`src/rtl/shift_cmd_queue.sv`:
```
// shift_cmd_queue: valid/ready command FIFO that paces (data, shift) pairs
// into the barrel shifter, presenting each one for HOLD_CYC clock cycles.
// Optional build macro SHIFT_CMD_WRAP_EN: reduce the issued shift amount
// modulo DATA_W; without it the raw shift amount is passed through.
module shift_cmd_queue #(
  parameter int unsigned DATA_W   = 8,
  parameter int unsigned SH_W     = 4,
  parameter int unsigned DEPTH    = 4,
  parameter int unsigned HOLD_CYC = 2
) (
  input  logic                     clk,
  input  logic                     rst,
  input  logic                     in_valid,
  output logic                     in_ready,
  input  logic [DATA_W-1:0]        in_data,
  input  logic [SH_W-1:0]          in_shift,
  output logic [DATA_W-1:0]        x,
  output logic [SH_W-1:0]          shift_n,
  output logic                     issue,
  output logic                     busy,
  output logic [$clog2(DEPTH):0]   level
);

  localparam int unsigned AW = $clog2(DEPTH);
  localparam int unsigned PW = AW + 1;
  localparam int unsigned CW = 8;

  typedef enum logic {
    S_IDLE = 1'b0,
    S_HOLD = 1'b1
  } state_t;

  state_t              r_state;
  logic [DATA_W-1:0]   r_mem_data  [DEPTH];
  logic [SH_W-1:0]     r_mem_shift [DEPTH];
  logic [PW-1:0]       r_wr_ptr;
  logic [PW-1:0]       r_rd_ptr;
  logic [PW-1:0]       r_level;
  logic [CW-1:0]       r_hold_cnt;
  logic [DATA_W-1:0]   r_x;
  logic [SH_W-1:0]     r_shift_n;
  logic                r_issue;
  logic                r_busy;

  logic                w_full;
  logic                w_push;
  logic                w_pop;
  logic [SH_W-1:0]     w_raw_shift;
  logic [SH_W-1:0]     w_head_shift;

  // Full when the wrap bits differ and the index bits match.
  assign w_full   = (r_wr_ptr[AW] != r_rd_ptr[AW]) &&
                    (r_wr_ptr[AW-1:0] == r_rd_ptr[AW-1:0]);
  assign in_ready = !w_full;
  assign w_push   = in_valid && !w_full;

  // A new command may go out from IDLE, or when the current hold window ends.
  assign w_pop = ((r_state == S_IDLE) || (r_hold_cnt == '0)) && (r_level != '0);

  assign w_raw_shift = r_mem_shift[r_rd_ptr[AW-1:0]];

`ifdef SHIFT_CMD_WRAP_EN
  assign w_head_shift = SH_W'(32'(w_raw_shift) % 32'(DATA_W));
`else
  assign w_head_shift = w_raw_shift;
`endif

  assign x       = r_x;
  assign shift_n = r_shift_n;
  assign issue   = r_issue;
  assign busy    = r_busy;
  assign level   = r_level;

  // Storage array; contents are don't-care until covered by the pointers.
  always_ff @(posedge clk) begin
    if (w_push) begin
      r_mem_data[r_wr_ptr[AW-1:0]]  <= in_data;
      r_mem_shift[r_wr_ptr[AW-1:0]] <= in_shift;
    end
  end

  // Read/write pointers and occupancy count.
  always_ff @(posedge clk or posedge rst) begin
    if (rst) begin
      r_wr_ptr <= '0;
      r_rd_ptr <= '0;
      r_level  <= '0;
    end else begin
      if (w_push) r_wr_ptr <= r_wr_ptr + PW'(1);
      if (w_pop)  r_rd_ptr <= r_rd_ptr + PW'(1);
      case ({w_push, w_pop})
        2'b10:   r_level <= r_level + PW'(1);
        2'b01:   r_level <= r_level - PW'(1);
        default: r_level <= r_level;
      endcase
    end
  end

  // Issue/hold sequencer with registered shifter-facing outputs.
  always_ff @(posedge clk or posedge rst) begin
    if (rst) begin
      r_state    <= S_IDLE;
      r_hold_cnt <= '0;
      r_x        <= '0;
      r_shift_n  <= '0;
      r_issue    <= 1'b0;
      r_busy     <= 1'b0;
    end else begin
      r_issue <= 1'b0;
      if (w_pop) begin
        r_x        <= r_mem_data[r_rd_ptr[AW-1:0]];
        r_shift_n  <= w_head_shift;
        r_issue    <= 1'b1;
        r_busy     <= 1'b1;
        r_hold_cnt <= CW'(HOLD_CYC - 1);
        r_state    <= S_HOLD;
      end else if (r_state == S_HOLD) begin
        if (r_hold_cnt != '0) begin
          r_hold_cnt <= r_hold_cnt - CW'(1);
        end else begin
          r_busy  <= 1'b0;
          r_state <= S_IDLE;
        end
      end
    end
  end

endmodule
```
`config.mk`:
```
export PLATFORM = asap7
export DESIGN_NAME = shift_cmd_queue
export DESIGN_NICKNAME = d
export VERILOG_FILES = /design/src/rtl/shift_cmd_queue.sv
export SDC_FILE = /design/constraint.sdc
export NUM_CORES = 1
export LEC_CHECK = 0
export BUFFER_PORTS_ARGS = -buffer_cell BUFx2_ASAP7_75t_R
export CAP_MARGIN = 15
export CORE_MARGIN = 1.5
export CORE_UTILIZATION = 40
export CORNER = BC
export DETAILED_ROUTE_END_ITERATION = 10
export HOLD_SLACK_MARGIN = 8.0
export PLACE_DENSITY = 0.71
export SLEW_MARGIN = 20
export SYNTH_ARGS = -nofsm -noshare
export SYNTH_HDL_FRONTEND = slang
export SYNTH_SLANG_ARGS = --single-unit
```
`constraint.sdc`:
```
# times in ps, capacitances in fF
create_clock -name clk -period 500 [get_ports clk]
set_clock_uncertainty 10 [all_clocks]
set_input_delay 100 -clock clk [delete_from_list [all_inputs] [get_ports clk]]
set_output_delay 100 -clock clk [all_outputs]
set_load 2 [all_outputs]
```
==> results of run 1 <==
logic make-up after synthesis:
kind of cell | share of synthesized area, %
buffers and inverters | 11.24
AND/OR/NAND/NOR | 19.62
AO/OA/AOI/OAI | 20.96
other | 0.07459
flip-flops | 44.55
XOR/XNOR | 3.555
area by class of cell:
type / instances / share of cell area, %
clock buffer: 11 / 2.482
clock inverter: 5 / 0.7058
inverter: 77 / 5.351
multi-input combinational: 239 / 40.41
sequential: 80 / 40.80
tap: 88 / 4.007
tie: 32 / 2.186
timing repair buffer: 35 / 4.053
stage by stage:
step,setup slack (ps),std cells
after floorplan,283.6,463
after global placement,208.3,551
after detailed placement,205.0,551
after CTS,162.7,567
after global routing,154.9,567
final,162.7,567
path summary, 6_finish.rpt:
| kind | endpoint | cells past startpoint |
|---|---|---|
| setup / recovery | in_ready | 4 |
| hold / removal | r_hold_cnt[7] | 1 |
| setup reg to reg | r_wr_ptr[2] | 5 |
| hold reg to reg | r_hold_cnt[7] | 1 |
| max in group asynchronous | level[1] | 2 |
| min in group asynchronous | shift_n[2] | 2 |
synthesized netlist by cell type (2+ instances only):
cell type    count  area (sq um)
AND3x1           6        0.5249
AND4x1          39         3.980
AND4x2           2        0.2333
AND5x1           2        0.2333
AO21x1           4        0.3499
AO21x2          37         3.776
AO32x1           2        0.2333
AOI211x1         2        0.3499
AOI21x1          4        0.4666
BUFx2           19         1.385
BUFx3            9        0.7873
BUFx6f           6        0.8748
DFFASRHQNx1     32         12.13
DFFHQNx1        48         14.00
INVx1           75         3.281
NAND2x1         28         2.449
NOR2x1           4        0.3499
OA211x2         26         3.033
OA21x2          26         2.654
OA31x2           2        0.4374
OAI21x1          2        0.2333
OR3x1            6        0.5249
OR4x1           25         2.552
XNOR2x2          9         1.443
XOR2x2           4        0.6415
cells in the final DEF, fill, tap and decap left out, types with 2 or more instances in the layout:
cell and instances:
AND3x1 6, AND4x1 39, AND4x2 2, AND5x1 2
AO21x1 4, AO21x2 37, AO32x1 2, AOI211x1 2
AOI21x1 4, BUFx2 32, BUFx3 3, BUFx4 9
DFFASRHQNx1 32, DFFHQNx1 48, INVx1 75, INVx3 3
INVx6 2, NAND2x1 28, NOR2x1 4, OA211x2 26
OA21x2 26, OA31x2 2, OAI21x1 2, OR3x1 6
OR4x1 25, TIEHIx1 32, XNOR2x2 9, XOR2x2 4
registers in the layout, summed over array words and instances, names as in the netlist:
| name | flops |
|---|---|
| r_mem_data | 32 |
| r_rd_ptr | 3 |
| r_state | 1 |
| r_mem_shift | 16 |
| level | 3 |
| issue | 1 |
| r_wr_ptr | 3 |
| x | 8 |
| busy | 1 |
| r_hold_cnt | 8 |
| shift_n | 4 |
power by group through the flow:
stage	Combinational, uW	Sequential (uW)	Clock, uW
after floorplan	605	510	0
after global placement	636	520	0
after detailed placement	643	522	0
after CTS	644	512	184
after global routing	675	518	190
final	646	511	182
layer usage:
layer | track usage (%) | vias to the layer above
M7 | 0 | -
M6 | 0 | 0
M5 | 2.199 | 0
M4 | 2.036 | 28
M3 | 10.99 | 258
M2 | 13.99 | 2149
M1 | - | 1543
==> impl_results.md, run 1 <==
* Drt pass-1 iters at 4
* Routed Antenna Nets at 0
* Yosys reg bits at 80
* GP Congestion at 0.5244
* CTS buffer count at 9
* Starting DRC count in detailed routing at 126
* Critical Path, Cell by Cell: BUFx3, XOR2x2, OR3x1, BUFx2
* Area occupied by multi-input gates at 25.88 sq um
* Startpoint types: register
* FFs w/ async S/R, synth at 40.00%
* RSZ-0062 raised after global routing: no
* Die Wd at 15.11 um
* Period utilization at 67.47%
* Num ports at 33
* Main synth FF type: DFFHQNx1
* DP HPWL at 731.7 um
* CP endpoint kind: output pin
* Status: complete, no violations
* GR Util All Layers at 5.972%
* Pwr dens at 20920 nW/um^2
* Total Power at 1339 uW
* Rel. slew slack at 35.84%
* CP Launch Point: r_rd_ptr[1]
* Average size of a mapped cell at 0.1357 sq um
* Finished Cell Area at 64.04 sq um
* Area Growth Syn to Fin at 9.199%
* Root Buffer: BUFx4
* Max-cap violations at 0
* DRC at 0
* Fin crit period at 337.3 ps
* Average wire per standard cell at 1.952 um
* Highest routed layer: M5
* CTS resizes at 0
* CP Class: register to output pin
* Hold_buf cts at 0
* Pleak at 0.03352 uW
* Die Height at 15.11 um
* Hold Crit Start: r_hold_cnt[7]
* Power share of the clock group at 13.6%
* Post-Route WL at 1107 um
* Wl on M2 at 438 um
* H-tree Lvls at 3
* Syn Std Cell Area at 58.64 sq um
* TritonCTS clock tree: done
* Global-route wire length before repair at 1759 um
* Grt ovf at 0
* Max Transition Viols Final at 0
* Slowest CP cell: BUFx3
* Die area at 228.2 sq um
* Maximum VDD drop at 4.014 mV
* FILL cells at 703
* ANT cells at 0
* Pint at 848.1 uW
* WHS at 30.20 ps
* Sequential share of power at 38.2%
* Worst Path Required at 390 ps
* Port bufs at 32
* Final nets at 489
* Achievable Freq at 2.964 GHz
* Switching Fraction at 36.67%
* Top Family by Delay on Critical Path: buffers and inverters
* Via-to-Cell Ratio at 7.016
* Row count at 44
* DR WL M3 at 505 um
* Final hold vios at 0
* Register area share after synthesis at 44.55%
* Cell area after placement at 61.99 sq um
* Reg2reg start: r_rd_ptr[1]
* Synth Warn # at 1
* HP Class: register to register
* Register area at 26.13 sq um
* Setup TNS at 0 ps
* Count of final setup violators at 0
* Core Box Area at 143.1 sq um
* Comb power frac at 48.2%
* CTS Buffer Depth at 2
* FF-to-FF setup slack at 195 ps
* Via count of the first global-routing pass at 3573
* Via count at 3978
* Net Switching at 491.2 uW
* M4 wire len at 126 um
* Buf+Inv Stages, Crit Path at 2
* Clk Latency, worst-skew pair at 49 ps
* Largest stage delay, worst path at 45 ps
* Cell count after synthesis at 432
* Fin util at 44.76%
* Least-Margin Pin Slew at 205.3 ps
* Clk sinks at 80
* Setup Fix Bufs, Post-CTS at 0
* Crit path arrival time at 227 ps
* Crit Path Max Fanout at 52
* Initial core utilization at 40.99%
* Fraction of layout cells with a size suffix above 1 at 34.45%
* Unique masters post-synth at 38
* Clock transition at path regs at 20 ps
* Largest net degree at the start of global routing at 53
No activity file was read; power rests on OpenSTA's default activity.
==> inputs of run 2 (changes only) <==
==> constraint.sdc (replaced) <==
# times in ps, capacitances in fF
create_clock -name clk -period 350 [get_ports clk]
set_clock_uncertainty 10 [all_clocks]
set_input_delay 70 -clock clk [delete_from_list [all_inputs] [get_ports clk]]
set_output_delay 70 -clock clk [all_outputs]
set_load 2 [all_outputs]
==> run 2 against run 1 <==
  * Clock power grew 54%
  * Global-route usage is essentially flat
  * Worst hold slack gained 0.69 ps
  * Register-to-register slack lost 100 ps
  * Via count shrank 0.88%
  * Setup slack lost 73 ps
  * Combinational power grew 44%
  * Critical path type unchanged
  * Largest cell class unchanged
  * Highest routed layer unchanged
==> impl_results.md, run 2 (synthesis results as in run 1) <==
* Port bufs at 32 (unchanged)
* ANT cells at 0 (unchanged)
* Max Transition Viols Final at 0 (unchanged)
* Gr busiest metal: M2
* CP Class: register to output pin
* Worst Path Required at 270 ps (-120 ps)
* Grt ovf at 0 (unchanged)
* Die Height at 15.11 um (unchanged)
* RSZ-0062 raised after global routing: no
* GR Util M3 at 10.31% (-0.69 points)
* Largest stage delay, worst path at 64 ps (+19 ps)
* Num ports at 33 (unchanged)
* GR Util All Layers at 5.979% (+0.0073 points)
* Largest net degree at the start of global routing at 51 (-3.8%)
* CTS buffer count at 9 (unchanged)
* CTS Buffer Depth at 2 (unchanged)
* Max-cap violations at 0 (unchanged)
* Area Growth Syn to Fin at 10.34%
* Via count of the first global-routing pass at 3617 (+1.2%)
* Row count at 44 (unchanged)
* Global-route wire length before repair at 1790 um (+1.8%)
* Via count at 3943 (-0.88%)
* Most frequent cells in the layout: INVx1 (75), DFFHQNx1 (48), AND4x1 (39)
* HP Class: register to register
* Starting DRC count in detailed routing at 130 (+3.2%)
* Clk sinks at 80 (unchanged)
* Least-Margin Pin Slew at 202.2 ps (-3.111 ps)
* Drt pass-1 iters at 4 (unchanged)
* Pleak at 0.03393 uW (+1.2%)
* Period utilization at 74.39%
* GR M4 Demand/Resource at 1.967% (-0.069 points)
* Non-filler cells, final at 570 (+0.53%)
* Largest register FFs at 32 (unchanged)
* Pwr dens at 30000 nW/um^2 (+43%)
* Average wire per standard cell at 1.916 um (-1.9%)
* Status: complete, no violations
* DRC at 0 (unchanged)
* Placed insts at 554 (+0.54%)
* Slowest CP cell: DFFASRHQNx1
* Via-to-Cell Ratio at 6.918 (-1.4%)
* CP endpoint kind: output pin
* Fin crit period at 260.4 ps
* Achievable Freq at 3.841 GHz
* Clk Latency, worst-skew pair at 48 ps (about the same)
* Most common cell after layout, fill and taps aside: INVx1
* Rel. slew slack at 36.81% (+0.97 points)
* Routed Antenna Nets at 0 (unchanged)
* DP HPWL at 780.5 um (+6.7%)
* Critical Path, Cell by Cell: XOR2x2, OR3x1, BUFx2
* Die Wd at 15.11 um (unchanged)
* Post-Route WL at 1092 um (-1.4%)
* Initial core utilization at 40.99% (unchanged)
* Setup TNS at 0 ps (unchanged)
* Maximum VDD drop at 5.402 mV (+35%)
* Root Buffer: BUFx4
* Core Box Area at 143.1 sq um (unchanged)
* GP Congestion at 0.5268 (+0.46%)
* TritonCTS clock tree: done
* Hold_buf cts at 0 (unchanged)
* Final nets at 492 (+0.61%)
* Global Route M2 Usage at 14.65% (+0.66 points)
* Final hold vios at 0 (unchanged)
* Clock transition at path regs at 20 ps (about the same)
* Crit Path Max Fanout at 8 (-85%)
* Setup Fix Bufs, Post-CTS at 0 (unchanged)
* Fraction of layout cells with a size suffix above 1 at 34.85% (+0.41 points)
* Crit path arrival time at 180 ps (-47 ps)
* Count of final setup violators at 0 (unchanged)
* CTS resizes at 0 (unchanged)
* Startpoint types: register
* H-tree Lvls at 3 (unchanged)
* Die area at 228.2 sq um (unchanged)
## run 2: final timing paths
check / from / end / cells past startpoint / slack (ps)
max in group asynchronous: rst / level[2] / 2 / 234
hold / removal: r_hold_cnt[7] / r_hold_cnt[7] / 1 / 31
min in group asynchronous: rst / shift_n[2] / 2 / 57
hold reg to reg: r_hold_cnt[7] / r_hold_cnt[7] / 1 / 31
setup reg to reg: r_wr_ptr[0] / r_mem_shift[2][0] / 4 / 94
setup / recovery: r_wr_ptr[0] / in_ready / 3 / 90
## run 2: metal layers
layer | vias to the layer above | routed length [um] | part of all wire [%]
M1 | 1549 | - | -
M7 | - | 0 | 0
M2 | 2142 | 456 | 42
M6 | 0 | 0 | 0
M5 | 0 | 40 | 3.7
M3 | 220 | 490 | 45
M4 | 32 | 104 | 9.5
## run 2: worst max-delay path, delay by kind of cell, from the launching register on
| kind | cells | cell delay (ps) |
|---|---|---|
| flip-flops | 1 | 64 |
| buffers and inverters | 1 | 16 |
| XOR/XNOR | 1 | 29 |
| AND/OR/NAND/NOR | 1 | 22 |
## run 2: power breakdown
group          switching [uW]  internal [uW]
Combinational             466            466
Clock                     129            151
Sequential                106            622
Total                     701           1240
## run 2: layout make-up
class | instances | area, sq um
tie | 32 | 1.400
inverter | 77 | 3.426
sequential | 80 | 26.13
fill | 703 | 78.35
multi-input combinational | 239 | 25.88
clock buffer | 13 | 1.939
clock inverter | 3 | 0.5103
timing repair buffer | 38 | 2.858
tap | 88 | 2.566
## run 2: metrics by stage
stage | total power (uW) | util, % | setup WS, ps | hold WS [ps] | instance area, sq um
after global placement | 1655 | 43.52 | 102.3 | 30.00 | 62.26
final | 1941 | 45.23 | 89.63 | 30.89 | 64.71
after global routing | 2012 | 45.23 | 83.87 | 32.31 | 64.71
after CTS | 1943 | 45.23 | 89.14 | 31.06 | 64.71
after floorplan | 1593 | - | 153.1 | 28.38 | 60.00
after detailed placement | 1671 | 43.52 | 95.71 | 30.99 | 62.26
==> inputs of run 3 (changes only) <==
--- a/config.mk
+++ b/config.mk
@@ -12,7 +12,7 @@
 export CORNER = BC
 export DETAILED_ROUTE_END_ITERATION = 10
 export HOLD_SLACK_MARGIN = 8.0
-export PLACE_DENSITY = 0.71
+export PLACE_DENSITY = 0.73
 export SLEW_MARGIN = 20
 export SYNTH_ARGS = -nofsm -noshare
 export SYNTH_HDL_FRONTEND = slang
==> constraint.sdc (replaced) <==
# times in ps, capacitances in fF
create_clock -name clk -period 225 [get_ports clk]
set_clock_uncertainty 10 [all_clocks]
set_input_delay 45 -clock clk [delete_from_list [all_inputs] [get_ports clk]]
set_output_delay 45 -clock clk [all_outputs]
set_load 2 [all_outputs]
==> run 3 against run 2 <==
  * Non-clock buffer count is 22 higher
  * Count of clock-buffer cells in the layout fell by 1
  * Sequential power up 51%
  * Global-route usage about the same
  * Final area is 2.5% higher
  * Utilization is 1.1 points higher
  * Clock power grew 42%
  * First-iteration DRC count fell by 30%
  * Critical path depth stayed put
  * Worst hold slack worse by 17 ps
  * Combinational power rose by 67%
  * Highest routed layer unchanged
==> impl_results.md, run 3 (synthesis results as in run 1) <==
* Status: complete, no violations
* Fraction of layout cells with a size suffix above 1 at 37.70% (+2.8 points)
* Critical Path, Cell by Cell: XOR2x2, OR3x1, BUFx2
* Sequential share of power at 36.0% (-1.5 points)
* Via-to-Cell Ratio at 6.836 (-1.2%)
* Setup ws final at 5.888 ps (-83.74 ps)
* FILL cells at 718 (+2.1%)
* Crit Path Max Fanout at 3 (-5)
* GR Util All Layers at 5.972% (-0.0068 points)
* Via count at 4047 (+2.6%)
* Pwr dens at 46270 nW/um^2 (+54%)
* Power share of the clock group at 13.0% (-1.5 points)
* Port bufs at 32 (unchanged)
* ANT cells at 0 (unchanged)
* TritonCTS clock tree: done
* Rel. slew slack at 76.24% (+39 points)
* Post-Route WL at 1110 um (+1.6%)
* Pint at 1960 uW (+58%)
* Average wire per standard cell at 1.875 um (-2.1%)
* Most frequent cells in the layout: INVx1 (75), DFFHQNx1 (48), AND4x1 (39)
* Period utilization at 97.38%
* Count of final setup violators at 0 (unchanged)
* DP HPWL at 783.1 um (+0.33%)
* CTS Buffer Depth at 2 (unchanged)
* Maximum VDD drop at 8.729 mV (+62%)
* Area Growth Syn to Fin at 13.05%
* Clk sinks at 80 (unchanged)
* Comb power frac at 51.0% (+3.0 points)
* Core Box Area at 143.1 sq um (unchanged)
* Achievable Freq at 4.564 GHz
* Via count of the first global-routing pass at 3696 (+2.2%)
* CTS resizes at 0 (unchanged)
* CP endpoint kind: output pin
* Die area at 228.2 sq um (unchanged)
* CP Class: register to output pin
* GP Congestion at 0.5311 (+0.82%)
* Final nets at 514 (+4.5%)
* Max-cap violations at 0 (unchanged)
* Global-route wire length before repair at 1761 um (-1.6%)
* Die Height at 15.11 um (unchanged)
* Max Transition Viols Final at 0 (unchanged)
* Final hold vios at 0 (unchanged)
* Fin crit period at 219.1 ps
* Die Wd at 15.11 um (unchanged)
* Root Buffer: BUFx4
* DRC at 0 (unchanged)
* Largest register FFs at 32 (unchanged)
* Least-Margin Pin Slew at 76.03 ps (-126.2 ps)
* Worst Path Required at 170 ps (-100 ps)
* Clock transition at path regs at 20 ps (about the same)
* Crit path arrival time at 164 ps (-16 ps)
* Net Switching at 1107 uW (+58%)
* CTS buffer count at 9 (unchanged)
* H-tree Lvls at 3 (unchanged)
* HP Class: primary input to register
* RSZ-0062 raised after global routing: no
* Slowest CP cell: DFFASRHQNx1
* Largest stage delay, worst path at 53 ps (-11 ps)
* Largest net degree at the start of global routing at 41 (-20%)
* Pleak at 0.03552 uW (+4.7%)
* Routed Antenna Nets at 0 (unchanged)
* Num ports at 33 (unchanged)
* Drt pass-1 iters at 3 (-1)
* Most common cell after layout, fill and taps aside: INVx1
* Initial core utilization at 40.99% (unchanged)
* Grt ovf at 0 (unchanged)
* Switching Fraction at 36.09% (about the same)
* Pre-CTS WS at 16.36 ps (-79.34 ps)
* Row count at 44 (unchanged)
* Setup TNS at 0 ps (unchanged)
* Starting DRC count in detailed routing at 91 (-30%)
* Clk Latency, worst-skew pair at 48 ps (about the same)
* Startpoint types: register
==> run 3: layer usage <==
| layer | GRT usage (%) | wire length, um | part of all wire (%) | vias to the layer above |
|---|---|---|---|---|
| M1 | - | - | - | 1593 |
| M2 | 13.56 | 444 | 40 | 2232 |
| M3 | 11.81 | 541 | 49 | 194 |
| M4 | 1.328 | 90 | 8.1 | 28 |
| M5 | 2.324 | 32 | 2.9 | 0 |
| M6 | 0 | 0 | 0 | 0 |
| M7 | 0 | 0 | 0 | - |
==> run 3: area by class of cell <==
type / count / area, sq um / area share (%)
Clock buffer: 12 / 1.618 / 2.441
Tap cell: 88 / 2.566 / 3.871
Sequential cell: 80 / 26.13 / 39.41
Clock inverter: 4 / 0.3937 / 0.5938
Inverter: 77 / 3.426 / 5.168
Multi-Input combinational cell: 239 / 25.88 / 39.04
Timing Repair Buffer: 60 / 4.884 / 7.367
Tie cell: 32 / 1.400 / 2.111
==> run 3: final timing paths <==
check | start | endpoint | slack, ps | cells past startpoint
setup / recovery | r_wr_ptr[0] | in_ready | 6 | 3
hold / removal | in_shift[0] | r_mem_shift[1][0] | 14 | 3
setup reg to reg | r_rd_ptr[0] | x[4] | 10 | 6
hold reg to reg | r_hold_cnt[7] | r_hold_cnt[7] | 32 | 1
max in group asynchronous | rst | level[1] | 162 | 4
min in group asynchronous | rst | x[7] | 20 | 4
==> run 3: critical path, delay by kind of cell (launching register included) <==
| family | cells | cell delay (ps) |
|---|---|---|
| buf+inv | 1 | 16 |
| simple gates | 1 | 21 |
| xor+xnor | 1 | 26 |
| flops | 1 | 53 |
==> run 3: through the flow <==
step                      instances  power (uW)  utilization [%]  hold slack, ps  area, sq um
after global routing            592        3172            46.34           11.53        66.30
after global placement          569        2635            44.52           29.79        63.69
after CTS                       587        3053            46.05           8.943        65.87
final                           592        3068            46.34           13.88        66.30
after detailed placement        569        2655            44.52           32.19        63.69
after floorplan                 463        2478                -           28.38        60.00
==> run 3: power groups by stage <==
| stage | clock network, uW | registers [uW] | logic [uW] |
|---|---|---|---|
| finish | 399 | 1100 | 1560 |
| CTS | 403 | 1110 | 1540 |
| global route | 419 | 1120 | 1640 |
| detailed placement | 0 | 1140 | 1520 |
| floorplan | 0 | 1130 | 1340 |
| global placement | 0 | 1130 | 1500 |
==> run 3: what timing repair did <==
item                                    in CTS  in global routing
hold endpoints to repair                     0                  6
hold buffers                                 0                  1
endpoints found under the setup margin       1                  1
setup buffers                                2                  4
gates cloned                                 0                  0
